$ cat src/rtl/muldiv_sequencer_if.sv
// Handshake/bus bundle between the Execute/Decode stages and muldiv_sequencer.
// master = pipeline side (drives requests and operands), slave = sequencer.
// All signals are plain wires. The sequencer registers its own outputs.
interface muldiv_sequencer_if #(parameter int WIDTH = 32);
  logic             StartE;
  logic [1:0]       OpE;
  logic [WIDTH-1:0] SrcAE;
  logic [WIDTH-1:0] SrcBE;
  logic             MthiE;
  logic             MtloE;
  logic             MdOpD;
  logic             MDStall;
  logic             Busy;
  logic             Done;
  logic             DivZero;
  logic [WIDTH-1:0] HI;
  logic [WIDTH-1:0] LO;

  modport master (
    output StartE, OpE, SrcAE, SrcBE, MthiE, MtloE, MdOpD,
    input  MDStall, Busy, Done, DivZero, HI, LO
  );

  modport slave (
    input  StartE, OpE, SrcAE, SrcBE, MthiE, MtloE, MdOpD,
    output MDStall, Busy, Done, DivZero, HI, LO
  );
endinterface

$ cat src/rtl/muldiv_sequencer.sv
// Iterative MULT/MULTU/DIV/DIVU engine that owns HI/LO; the divide path is built only with MDU_DIV_EN.
// Latency: WIDTH+2 cycles from StartE to the Done pulse; MTHI/MTLO land one edge after issue.
// Backpressure: no ready; MDStall = (Busy | StartE) & MdOpD holds Decode/Fetch while a HI/LO user waits.
module muldiv_sequencer #(
  parameter int WIDTH = 32
) (
  input  logic              CLK,
  input  logic              RST,
  muldiv_sequencer_if.slave md
);
  localparam int CW = (WIDTH > 1) ? $clog2(WIDTH) : 1;

  typedef enum logic [1:0] {IDLE, ITER, FIX} state_t;

  state_t             state_q, state_d;
  logic [CW-1:0]      cnt_q, cnt_d;
  logic [2*WIDTH-1:0] acc_q, acc_d;    // {upper, lower}: product, or {remainder, quotient}
  logic [WIDTH-1:0]   opb_q, opb_d;    // multiplicand or divisor magnitude
  logic               neg_q, neg_d;    // product/quotient needs negation in FIX
  logic [WIDTH-1:0]   hi_q, hi_d;
  logic [WIDTH-1:0]   lo_q, lo_d;
  logic               busy_q, busy_d;
  logic               done_q, done_d;

  logic               a_neg, b_neg, start_ok;
  logic [WIDTH-1:0]   a_mag, b_mag;
  logic [WIDTH:0]     mul_sum;
  logic [2*WIDTH-1:0] step_acc, prod;
`ifdef MDU_DIV_EN
  logic               is_div_q, is_div_d;
  logic               rem_neg_q, rem_neg_d;
  logic               bzero_q, bzero_d;
  logic               divzero_q, divzero_d;
  logic [WIDTH:0]     rem_sh, div_diff;
  logic               div_neg;
  logic [WIDTH-1:0]   quo, rem;
`endif

  // Operand signs/magnitudes for signed ops and whether a start is accepted
  always_comb begin
    a_neg = md.OpE[0] & md.SrcAE[WIDTH-1];
    b_neg = md.OpE[0] & md.SrcBE[WIDTH-1];
    a_mag = a_neg ? -md.SrcAE : md.SrcAE;
    b_mag = b_neg ? -md.SrcBE : md.SrcBE;
`ifdef MDU_DIV_EN
    start_ok = md.StartE;
`else
    start_ok = md.StartE & ~md.OpE[1];
`endif
  end

  // One iteration: shift-add for multiply, restoring step for divide
  always_comb begin
    mul_sum  = {1'b0, acc_q[2*WIDTH-1:WIDTH]} + (acc_q[0] ? {1'b0, opb_q} : '0);
    step_acc = {mul_sum, acc_q[WIDTH-1:1]};
`ifdef MDU_DIV_EN
    // A shifted remainder with its top bit set always exceeds the divisor
    rem_sh   = {acc_q[2*WIDTH-1:WIDTH], acc_q[WIDTH-1]};
    div_diff = rem_sh - {1'b0, opb_q};
    div_neg  = div_diff[WIDTH] & ~rem_sh[WIDTH];
    if (is_div_q) begin
      step_acc = {(div_neg ? rem_sh[WIDTH-1:0] : div_diff[WIDTH-1:0]),
                  acc_q[WIDTH-2:0], ~div_neg};
    end
`endif
  end

  // Sign fix-up of the finished magnitudes
  always_comb begin
    prod = neg_q ? -acc_q : acc_q;
`ifdef MDU_DIV_EN
    quo = neg_q ? -acc_q[WIDTH-1:0] : acc_q[WIDTH-1:0];
    rem = rem_neg_q ? -acc_q[2*WIDTH-1:WIDTH] : acc_q[2*WIDTH-1:WIDTH];
`endif
  end

  // Sequencer next state: IDLE accepts work or MTHI/MTLO, ITER runs WIDTH steps, FIX writes HI/LO
  always_comb begin
    state_d = state_q;
    cnt_d   = cnt_q;
    acc_d   = acc_q;
    opb_d   = opb_q;
    neg_d   = neg_q;
    hi_d    = hi_q;
    lo_d    = lo_q;
    busy_d  = busy_q;
    done_d  = 1'b0;
`ifdef MDU_DIV_EN
    is_div_d  = is_div_q;
    rem_neg_d = rem_neg_q;
    bzero_d   = bzero_q;
    divzero_d = 1'b0;
`endif
    unique case (state_q)
      IDLE: begin
        if (start_ok) begin
          state_d = ITER;
          cnt_d   = CW'(WIDTH - 1);
          acc_d   = {{WIDTH{1'b0}}, a_mag};
          opb_d   = b_mag;
          neg_d   = a_neg ^ b_neg;
          busy_d  = 1'b1;
`ifdef MDU_DIV_EN
          is_div_d  = md.OpE[1];
          rem_neg_d = a_neg;
          bzero_d   = (md.SrcBE == '0);
`endif
        end else begin
          if (md.MthiE) hi_d = md.SrcAE;
          if (md.MtloE) lo_d = md.SrcAE;
        end
      end
      ITER: begin
        acc_d = step_acc;
        if (cnt_q == '0) state_d = FIX;
        else             cnt_d   = cnt_q - CW'(1);
      end
      FIX: begin
        state_d      = IDLE;
        busy_d       = 1'b0;
        done_d       = 1'b1;
        {hi_d, lo_d} = prod;
`ifdef MDU_DIV_EN
        if (is_div_q) begin
          hi_d      = rem;
          lo_d      = quo;
          divzero_d = bzero_q;
        end
`endif
      end
      default: state_d = IDLE;
    endcase
  end

  // State and registered outputs; reset discards any in-flight result
  always_ff @(posedge CLK) begin
    if (RST) begin
      state_q <= IDLE;
      cnt_q   <= '0;
      acc_q   <= '0;
      opb_q   <= '0;
      neg_q   <= 1'b0;
      hi_q    <= '0;
      lo_q    <= '0;
      busy_q  <= 1'b0;
      done_q  <= 1'b0;
`ifdef MDU_DIV_EN
      is_div_q  <= 1'b0;
      rem_neg_q <= 1'b0;
      bzero_q   <= 1'b0;
      divzero_q <= 1'b0;
`endif
    end else begin
      state_q <= state_d;
      cnt_q   <= cnt_d;
      acc_q   <= acc_d;
      opb_q   <= opb_d;
      neg_q   <= neg_d;
      hi_q    <= hi_d;
      lo_q    <= lo_d;
      busy_q  <= busy_d;
      done_q  <= done_d;
`ifdef MDU_DIV_EN
      is_div_q  <= is_div_d;
      rem_neg_q <= rem_neg_d;
      bzero_q   <= bzero_d;
      divzero_q <= divzero_d;
`endif
    end
  end

  assign md.HI      = hi_q;
  assign md.LO      = lo_q;
  assign md.Busy    = busy_q;
  assign md.Done    = done_q;
  assign md.MDStall = (busy_q | md.StartE) & md.MdOpD;
`ifdef MDU_DIV_EN
  assign md.DivZero = divzero_q;
`else
  assign md.DivZero = 1'b0;
`endif

endmodule

$ cat src/flat_wrapper.sv
// flat-port wrapper written by rule: the top's interface ports become plain ports
module muldiv_sequencer_flat 
#(
  parameter int WIDTH = 32
)
  (CLK, RST, md_StartE, md_OpE, md_SrcAE, md_SrcBE, md_MthiE, md_MtloE, md_MdOpD, md_MDStall, md_Busy, md_Done, md_DivZero, md_HI, md_LO);
  muldiv_sequencer_if #(.WIDTH(WIDTH)) md_i ();
  input  logic CLK;
  input  logic RST;
  input wire logic [$bits(md_i.StartE)-1:0] md_StartE;
  input wire logic [$bits(md_i.OpE)-1:0] md_OpE;
  input wire logic [$bits(md_i.SrcAE)-1:0] md_SrcAE;
  input wire logic [$bits(md_i.SrcBE)-1:0] md_SrcBE;
  input wire logic [$bits(md_i.MthiE)-1:0] md_MthiE;
  input wire logic [$bits(md_i.MtloE)-1:0] md_MtloE;
  input wire logic [$bits(md_i.MdOpD)-1:0] md_MdOpD;
  output wire logic [$bits(md_i.MDStall)-1:0] md_MDStall;
  output wire logic [$bits(md_i.Busy)-1:0] md_Busy;
  output wire logic [$bits(md_i.Done)-1:0] md_Done;
  output wire logic [$bits(md_i.DivZero)-1:0] md_DivZero;
  output wire logic [$bits(md_i.HI)-1:0] md_HI;
  output wire logic [$bits(md_i.LO)-1:0] md_LO;
  assign md_i.StartE = md_StartE;
  assign md_i.OpE = md_OpE;
  assign md_i.SrcAE = md_SrcAE;
  assign md_i.SrcBE = md_SrcBE;
  assign md_i.MthiE = md_MthiE;
  assign md_i.MtloE = md_MtloE;
  assign md_i.MdOpD = md_MdOpD;
  assign md_MDStall = md_i.MDStall;
  assign md_Busy = md_i.Busy;
  assign md_Done = md_i.Done;
  assign md_DivZero = md_i.DivZero;
  assign md_HI = md_i.HI;
  assign md_LO = md_i.LO;
  muldiv_sequencer #(.WIDTH(WIDTH)) u_core (.CLK(CLK), .RST(RST), .md(md_i));
endmodule
$ cat config.mk
export PLATFORM = ihp-sg13g2
export DESIGN_NAME = muldiv_sequencer_flat
export DESIGN_NICKNAME = d
export VERILOG_FILES = /design/src/rtl/muldiv_sequencer_if.sv /design/src/rtl/muldiv_sequencer.sv /design/src/flat_wrapper.sv
export SDC_FILE = /design/constraint.sdc
export NUM_CORES = 1
export LEC_CHECK = 0
export BUFFER_PORTS_ARGS = -buffer_cell sg13g2_buf_2
export CORE_ASPECT_RATIO = 0.9
export CORE_UTILIZATION = 45
export CTS_CLUSTER_SIZE = 4
export DETAILED_ROUTE_END_ITERATION = 7
export PLACE_DENSITY = 0.66
export REMOVE_ABC_BUFFERS = 1
export SLEW_MARGIN = 10
export SYNTH_ARGS = -nofsm -noshare
export SYNTH_HDL_FRONTEND = slang
export SYNTH_SLANG_ARGS = --single-unit
$ cat constraint.sdc
create_clock -name CLK -period 2.6 [get_ports CLK]
set_clock_uncertainty 0.05 [all_clocks]
set_input_delay 0.39 -clock CLK [delete_from_list [all_inputs] [get_ports CLK]]
set_output_delay 0.39 -clock CLK [all_outputs]
set_load 0.05 [all_outputs]
==> results of run 1 <==
## cell type report
type,instances,area share (%)
Clock buffer,49,5.35
Clock inverter,10,0.194
Inverter,81,1.57
Multi-Input combinational cell,1315,47.3
Sequential cell,170,29.7
Tie cell,171,4.41
Timing Repair Buffer,400,11.5
## cells by family after synthesis
group | Yosys count | synth area share [%]
AOI/OAI and AO/OA | 387 | 16.6
and+or+nand+nor | 716 | 25.3
xor gates and xnor gates | 181 | 11.0
buffers and inverters | 335 | 10.1
DFF | 170 | 34.7
muxes | 31 | 2.35
other | 2 | 0.0605
## layer usage
layer	routed length (um)	vias up
Metal4	1630	2
Metal3	25300	314
Metal5	19	-
Metal2	27200	5828
Metal1	-	6749
## cells in the mapped netlist, drive strengths merged, types with 8 or more instances
master and count:
a21o 12, a21oi 118, a221oi 54, a22oi 68, and2 28, buf 254
dfrbpq 170, inv 81, mux2 31, nand2 151, nand2b 24, nand3 42
nand4 10, nor2 263, nor2b 30, nor3 85, nor4 25, o21ai 135
or2 28, or3 9, or4 8, xnor2 130, xor2 51
## timing repair
action	in CTS	in global routing
endpoints found under the setup margin	1	28
pin swaps	2	51
setup buffers	3	23
hold endpoints to repair	0	0
resized for setup	0	22
## flip-flops by register name (all words and copies together), names as in the netlist
register	cells
u_core.state_q	2
u_core.neg_q	1
u_core.md.HI	32
u_core.md.Done	1
u_core.md.LO	32
u_core.opb_q	32
u_core.acc_q	64
u_core.cnt_q	5
u_core.md.Busy	1
## final timing paths
| check | cells past startpoint | start | endpoint | slack [ns] |
|---|---|---|---|---|
| min | 3 | md_SrcBE[27] | u_core.opb_q[27] | 0.19 |
| max reg2reg | 17 | u_core.acc_q[33] | u_core.acc_q[62] | 0.07 |
| min reg2reg | 2 | u_core.md.HI[8] | u_core.md.HI[8] | 0.25 |
| max | 17 | u_core.acc_q[33] | u_core.acc_q[62] | 0.07 |
## critical path: cells and delay by family, from the launching register on
family          cells  cell delay (ns)
compound gates     10             1.36
buf+inv             3             0.34
flops               1             0.21
simple gates        4             0.47
## metrics by stage
| step | cells | hold WS (ns) |
|---|---|---|
| after floorplan | 1737 | 0.217 |
| after global placement | 2112 | 0.243 |
| after detailed placement | 2112 | 0.247 |
| after CTS | 2174 | 0.167 |
| after global routing | 2196 | 0.170 |
| final | 2196 | 0.189 |
## power groups by stage
stage               Sequential (uW)  Combinational, uW  Clock [uW]
global placement               4380               2220           0
finish                         4370               2310        2740
CTS                            4360               2270        2770
detailed placement             4390               2260           0
floorplan                      4610               1200           0
global route                   4410               2560        2890
==> flow_summary.toml, run 1 <==
[cts]
hold_buffers = 0
cts_tree = "built"
h-tree-depth = 5
cts_made_buffers = 49
clk_latency_ns = 0.38
path_clk_slew_ns = 0.03
cts_num_sinks = 170
root_buffer = "buf_8"
clockBufferDepth = 3

[status]
status = "finished with violations"
violations = "fanout limit"

[global_routing]
use_metal4_pct = 0.175
grt_max_degree = 17
antenna_found_initial = 0
groute.layer.metal3.usage_pct = 16.9
busiest_layer = "Metal2"
grt_pass1_wl_mm = 84.6
overflow = 0
grt_pass1_vias = 13100
grtUsagemetal2_pct = 23.2
grt_util_all_layers_pct = 9.94

[route]
drtAntennaViolNets = 0
drt_iter0_markers = 827
wl_mm = 54.1
viasPerCell = 5.87
dr.pass1.iters = 5
vias = 12900
routedWlPerCell_um = 24.6
drcViolationCount = 0

[die]
row_count = 57
tap_cells = 0
io_pins = 140
die_width_um = 278
die_h_um = 254
core_area_um2 = 52300
die_area_um2 = 70700
start_util_pct = 45.8

[critical_path]
worst_path_max_delay_cell = "or4_1"
cp.arrival_ns = 2.73
critPathCaptureType = "flop"
crit_path_start_kind = "flop"
crit_top_cell = "a221oi_1"
crit_type = "reg -> reg"
crit_chain = "a22oi_1 > nor4_1 > or4_1 > a221oi_1 > a21oi_1 > buf_2 > a221oi_1 > buf_2 > o21ai_1 > a21o_1 > a221oi_1 > a221oi_1 > buf_2 > a221oi_1 > o21ai_1 > nor2_1 > nand3b_1"
cp_max_fo = 6
cp.required_ns = 2.79
slowest_delay_ns = 0.23

[power_and_ir_drop]
p_switching_uw = 2650
peakVddDrop_uv = 5280
power_frac_clock_pct = 29.1
comb_power_share_pct = 24.5
seq_power_share_pct = 46.3
internal_power_uw = 6770
p_total_uw = 9420
swShare_pct = 28.1
p_leak_uw = 1.64
power_density_nw_per_um2 = 335

[synthesis]
synth_top_area_cell = "dfrbpq_1"
yosys_most_used_dff = "dfrbpq_1"
synth.distinct_cells = 36
synth_top_area_share_pct = 34.7
synth.top_cells.by_area = "dfrbpq_1, nor2_1, xnor2_1"
syn_inst = 1822
synth-seq-area-share_pct = 34.7
synth_area_per_cell_um2 = 13.2
ys_seq_elements = 170
ys.warnings.count = 1
netlist_area_um2 = 24000

[placed_design]
dp_worst_setup_slack_ns = -0.0274
hpwl_mm = 43.4
gp_congestion = 0.515
post_dp_cell_area_um2 = 26300
numPortBuffers = 138

[sta]
rsz0062_at_grt = "true"
fin_crit_sh_pct = 97.5
worst_pin_slew_ns = 0.480
max_slew_margin_pct = 80.8
setup_viol = 0
finalSetupTns_ns = 0
hold_viol_final = 0
period_minus_slack_ns = 2.53
final_max_slew_viol_count = 0
layout_setup_ws_ns = 0.0654
fmax_ghz = 0.395
drv_fanout = 1

[cells_and_area]
final_area_um2 = 28100
layout_common_cells = "nor2_1, buf_1, tiehi"
fillerInstances = 3070
drive_above_1_share_pct = 10.7
final_nets = 2260
utilization_pct = 53.7
seq_area_um2 = 8340
n_antenna_cell = 0
layout_commonest_cell = "nor2_1"
area_growth_pct = 17.3
multi_input_area_um2 = 13300

[flow_run]
drv_cap = 0

[worst_hold_path]
hp-class = "in -> reg"
Note: power is estimated with default switching activity, not from simulation.
==> inputs of run 2 (changes only) <==
- CORE_UTILIZATION: 45 -> 30
- PLACE_DENSITY: 0.66 -> default
- SKIP_LAST_GASP: default -> 1
==> run 2 against run 1 <==
The run still ends with fanout limit unresolved. Wire length rose by 6.8%. Hold slack improved by 0.059 ns. Register-to-register slack improved by 0.02 ns. Sequential power barely moved. Sequential cell count did not move. Design area rose by 2.8%. Critical path depth did not move. Maximum frequency rose by 0.90%. Clock power rose by 39%. Sequential share of layout area fell by 0.80 points. Cell count rose by 0.55%. Critical path type unchanged.
==> flow_summary.toml, run 2 (same netlist as run 1, synthesis figures left out) <==
[global_routing]
grt_util_all_layers_pct = 7.37
grt_max_degree = 17
grt_pass1_vias = 13200
overflow = 0
antenna_found_initial = 0
grt_pass1_wl_mm = 89.0

[die]
start_util_pct = 30.5
row_count = 70
die_h_um = 303
tap_cells = 0
io_pins = 140
die_area_um2 = 101000
core_area_um2 = 78700
die_width_um = 333

[route]
drtAntennaViolNets = 0
routedWlPerCell_um = 26.2
wl_mm = 57.8
viasPerCell = 5.98
vias = 13200
drt-metal2-wl_mm = 29.9
metal3WireLength_mm = 25.7
drt_iter0_markers = 785
dr.pass1.iters = 5
metal4_length_mm = 2.23
drcViolationCount = 0

[cts]
clk_latency_ns = 0.30
clockBufferDepth = 3
path_clk_slew_ns = 0.02
h-tree-depth = 5
root_buffer = "buf_16"
cts_num_sinks = 170
cts_tree = "built"
cts_made_buffers = 49

[power_and_ir_drop]
p_leak_uw = 3.24
peakVddDrop_uv = 7600
power_density_nw_per_um2 = 364

[cells_and_area]
area_growth_pct = 20.6
utilization_pct = 36.7
regMostFlops = "u_core.acc_q"
largest_reg_flops = 64
drive_above_1_share_pct = 10.8
layout_common_cells = "nor2_1, buf_1, tiehi"
final_cells = 2208
final_nets = 2272
n_antenna_cell = 0
layout_commonest_cell = "nor2_1"

[sta]
hold_viol_final = 0
final_max_slew_viol_count = 0
period_minus_slack_ns = 2.51
setup_viol = 0
rsz0062_at_grt = "true"
fin_crit_sh_pct = 96.6
max_slew_margin_pct = 79.8
fmax_ghz = 0.398
worst_pin_slew_ns = 0.507
drv_fanout = 1

[critical_path]
crit_type = "reg -> reg"
critical-path-top-delay-family = "compound AO/OA/AOI/OAI gates"
cp_max_fo = 7
timing.rr.start = "u_core.acc_q[35]"
cp.arrival_ns = 2.63
worst_path_max_delay_cell = "or4_1"
regToRegSetupSlack_ns = 0.09
crit_path_start_kind = "flop"
critPathBufInv = 3
crit_chain = "buf_1 > nand3_1 > o21ai_1 > or4_1 > buf_1 > o21ai_1 > a21oi_2 > a221oi_1 > buf_2 > o21ai_1 > a21o_1 > a221oi_1 > a221oi_1 > a221oi_1 > o21ai_1 > nor2_1 > nand3b_1"
startpoint = "u_core.acc_q[35]"
critPathCaptureType = "flop"
slowest_delay_ns = 0.26
cp.required_ns = 2.72

[placed_design]
dp.cells = 2139
hpwl_mm = 46.8
gp_congestion = 0.485
numPortBuffers = 138

[flow_run]
drv_cap = 0

[worst_hold_path]
hp-class = "reg -> reg"
holdCritStartpoint = "u_core.md.HI[5]"

[status]
violations = "fanout limit"
status = "finished with violations"
run 2: changes by cell type in the layout (fill, tap and decap cells not counted), moves of 3 or more:
| cell | previous run | this run |
|---|---|---|
| buf_8 | 37 | 2 |
| buf_16 | 16 | 49 |
| buf_1 | 245 | 254 |
| buf_2 | 150 | 153 |
run 2: worst paths after layout:
check	endpoint	depth (start not counted)
worst max register to register	u_core.acc_q[62]	17
worst min-delay path	u_core.md.HI[5]	2
worst max-delay path	u_core.acc_q[62]	17
worst min register to register	u_core.md.HI[5]	2
run 2: layer usage:
metal	vias up	track usage [%]	share of wire, %
Metal5	-	0	0.042
Metal3	411	11.8	44
Metal1	6790	-	-
Metal2	6006	18.2	52
Metal4	4	0.0753	3.9
run 2: worst register-to-register path, stage delays in order (launching register included):
cell      delay [ns]
dfrbpq_2        0.22
buf_1           0.11
nand3_1         0.06
o21ai_1         0.08
or4_1           0.26
buf_1           0.09
o21ai_1         0.14
a21oi_2         0.11
a221oi_1        0.14
buf_2           0.12
o21ai_1         0.11
a21o_1          0.16
a221oi_1        0.15
a221oi_1        0.16
a221oi_1        0.19
o21ai_1         0.10
nor2_1          0.07
nand3b_1        0.08
run 2: cell type report:
class	count	area, um^2
Clock inverter	10	54.4
Timing Repair Buffer	412	3320
Fill cell	5192	49800
Inverter	81	441
Multi-Input combinational cell	1315	13300
Sequential cell	170	8340
Tie cell	171	1240
Clock buffer	49	2220
run 2: power by group:
group / switching [uW] / total, uW / internal (uW)
Clock: 1070 / 3820 / 2740
Sequential: 273 / 4380 / 4100
Combinational: 1500 / 2330 / 834
Total: 2850 / 10500 / 7680
run 2: stage by stage:
step           setup TNS, ns  hold slack [ns]  power (uW)  worst slack (ns)  cell area, um^2
6_report                   0            0.248       10500            0.0881            28900
5_1_grt               -0.112            0.242       11000           -0.0526            28900
4_1_cts                    0            0.239       10500            0.0322            28700
3_5_place_dp               0            0.247        6690           0.00307            26400
3_3_place_gp               0            0.243        6630           0.00982            26400
2_1_floorplan         -22.81            0.217        5810            -0.793            23200
run 2: what timing repair did:
| item | 4_1_cts | 5_1_grt |
|---|---|---|
| resized for setup | 0 | 27 |
| pin swaps | 1 | 39 |
| setup endpoints to repair | 1 | 19 |
| setup buffers | 2 | 8 |
| hold buffers | 0 | 0 |
| hold endpoints to repair | 0 | 0 |
==> inputs of run 3 (changes only) <==
- CTS_BUF_LIST: default -> sg13g2_buf_8
==> run 3 against run 2 <==
The run still ends with fanout limit unresolved. Maximum frequency fell by 0.15%. Critical path depth shrank 1. Cell count did not move. Critical endpoint unchanged. Largest power group unchanged.
==> flow_summary.toml, run 3 (same netlist as run 1, synthesis figures left out) <==
[status]
status = "finished with violations"
violations = "fanout limit"

[power_and_ir_drop]
internal_power_uw = 6320
comb_power_share_pct = 26.1
power_frac_clock_pct = 25.0
peakVddDrop_uv = 5220
swShare_pct = 29.1
p_switching_uw = 2600
power_density_nw_per_um2 = 320
p_total_uw = 8920
seq_power_share_pct = 49.0
p_leak_uw = 3.27

[critical_path]
cp.required_ns = 2.74
critPathCaptureType = "flop"
crit_type = "reg -> reg"
rr_worst_depth = 16
crit_path_start_kind = "flop"
regToRegSetupSlack_ns = 0.08
cp_max_fo = 5
cp.arrival_ns = 2.65

[cts]
clk_latency_ns = 0.31
root_buffer = "buf_8"
clockBufferDepth = 3
h-tree-depth = 5
hold_buffers = 0
cts_made_buffers = 49
cts_num_sinks = 170
cts_tree = "built"
path_clk_slew_ns = 0.03

[cells_and_area]
drive_above_1_share_pct = 11.0
final_nets = 2272
area_growth_pct = 16.2
regMostFlops = "u_core.acc_q"
final_cells = 2208
largest_reg_flops = 64
fillerInstances = 5284
n_antenna_cell = 0
layout_common_cells = "nor2_1, buf_1, tiehi"
layout_commonest_cell = "nor2_1"

[die]
io_pins = 140
row_count = 70
die_h_um = 303
die_area_um2 = 101000
die_width_um = 333
core_area_um2 = 78700
start_util_pct = 30.5
tap_cells = 0

[global_routing]
grt_pass1_vias = 13200
grt_pass1_wl_mm = 88.5
grt_util_all_layers_pct = 7.31
overflow = 0
grt_max_degree = 17
antenna_found_initial = 0

[route]
drt_iter0_markers = 818
routedWlPerCell_um = 25.9
viasPerCell = 5.95
wl_mm = 57.3
metal3WireLength_mm = 25.5
drcViolationCount = 0
drtAntennaViolNets = 0
vias = 13100
dr.pass1.iters = 5
metal4_length_mm = 2.70
drt-metal2-wl_mm = 29.0

[placed_design]
dp.cells = 2139
numPortBuffers = 138
hpwl_mm = 46.8
gp_congestion = 0.485

[sta]
max_slew_margin_pct = 80.5
hold_viol_final = 0
drv_fanout = 1
rsz0062_at_grt = "true"
fin_crit_sh_pct = 96.8
setup_viol = 0
worst_pin_slew_ns = 0.489
period_minus_slack_ns = 2.52
fmax_ghz = 0.398
finalSetupTns_ns = 0
final_max_slew_viol_count = 0

[flow_run]
drv_cap = 0

[worst_hold_path]
hold_depth = 2
hp-class = "reg -> reg"
run 3: changes by cell type in the layout (fill, tap and decap cells not counted), moves of 2 or more:
cell	previous run	this run
buf_16	49	0
nor4_2	10	12
buf_1	254	252
buf_8	2	51
buf_2	153	156
nor4_1	15	13
run 3: worst paths after layout:
path	to	from
setup / recovery	u_core.acc_q[62]	u_core.acc_q[33]
hold / removal	u_core.md.HI[5]	u_core.md.HI[5]
setup reg to reg	u_core.acc_q[62]	u_core.acc_q[33]
hold reg to reg	u_core.md.HI[5]	u_core.md.HI[5]
run 3: layout make-up:
cell class / count / area (um^2) / area share (%)
Multi-Input combinational cell: 1315 / 13300 / 47.8
Sequential cell: 170 / 8340 / 29.9
Timing Repair Buffer: 412 / 3320 / 11.9
Tie cell: 171 / 1240 / 4.45
Clock buffer: 49 / 1160 / 4.15
Inverter: 81 / 441 / 1.58
Clock inverter: 10 / 54.4 / 0.195
run 3: worst max-delay path, stage by stage, from the launching register on:
cell and delay (ns):
dfrbpq_2 0.20, a22oi_1 0.18, nor4_2 0.10, or4_1 0.25
buf_1 0.09, o21ai_1 0.14, a21oi_2 0.11, a221oi_1 0.14
buf_2 0.12, o21ai_1 0.11, a21o_1 0.16, a221oi_1 0.15
a221oi_1 0.16, a221oi_1 0.19, o21ai_1 0.11, nor2_1 0.07
nand3b_1 0.07
run 3: through the flow:
stage	cell area, um^2	util (%)	hold WS (ns)	worst slack (ns)
floorplan	23200	-	0.217	-0.793
global placement	26400	33.6	0.243	0.00982
detailed placement	26400	33.6	0.247	0.00307
CTS	27700	35.1	0.234	0.0353
global route	27900	35.4	0.227	-0.0368
finish	27900	35.4	0.250	0.0844
run 3: power groups by stage:
| stage | Sequential (uW) | Clock, uW | Combinational, uW |
|---|---|---|---|
| after global routing | 4420 | 2370 | 2570 |
| after global placement | 4380 | 0 | 2250 |
| after CTS | 4370 | 2250 | 2300 |
| final | 4370 | 2230 | 2330 |
| after detailed placement | 4400 | 0 | 2290 |
| after floorplan | 4610 | 0 | 1200 |
run 3: metal layers:
layer | up-vias | GRT usage (%) | share of wire, %
Metal5 | - | 0 | 0
Metal4 | 0 | 0.213 | 4.7
Metal3 | 398 | 11.7 | 45
Metal2 | 5962 | 17.9 | 51
Metal1 | 6777 | - | -
run 3: what timing repair did:
item,4_1_cts,5_1_grt
setup buffers,2,8
endpoints found under the setup margin,1,20
pin swaps,1,35
resized for setup,0,29
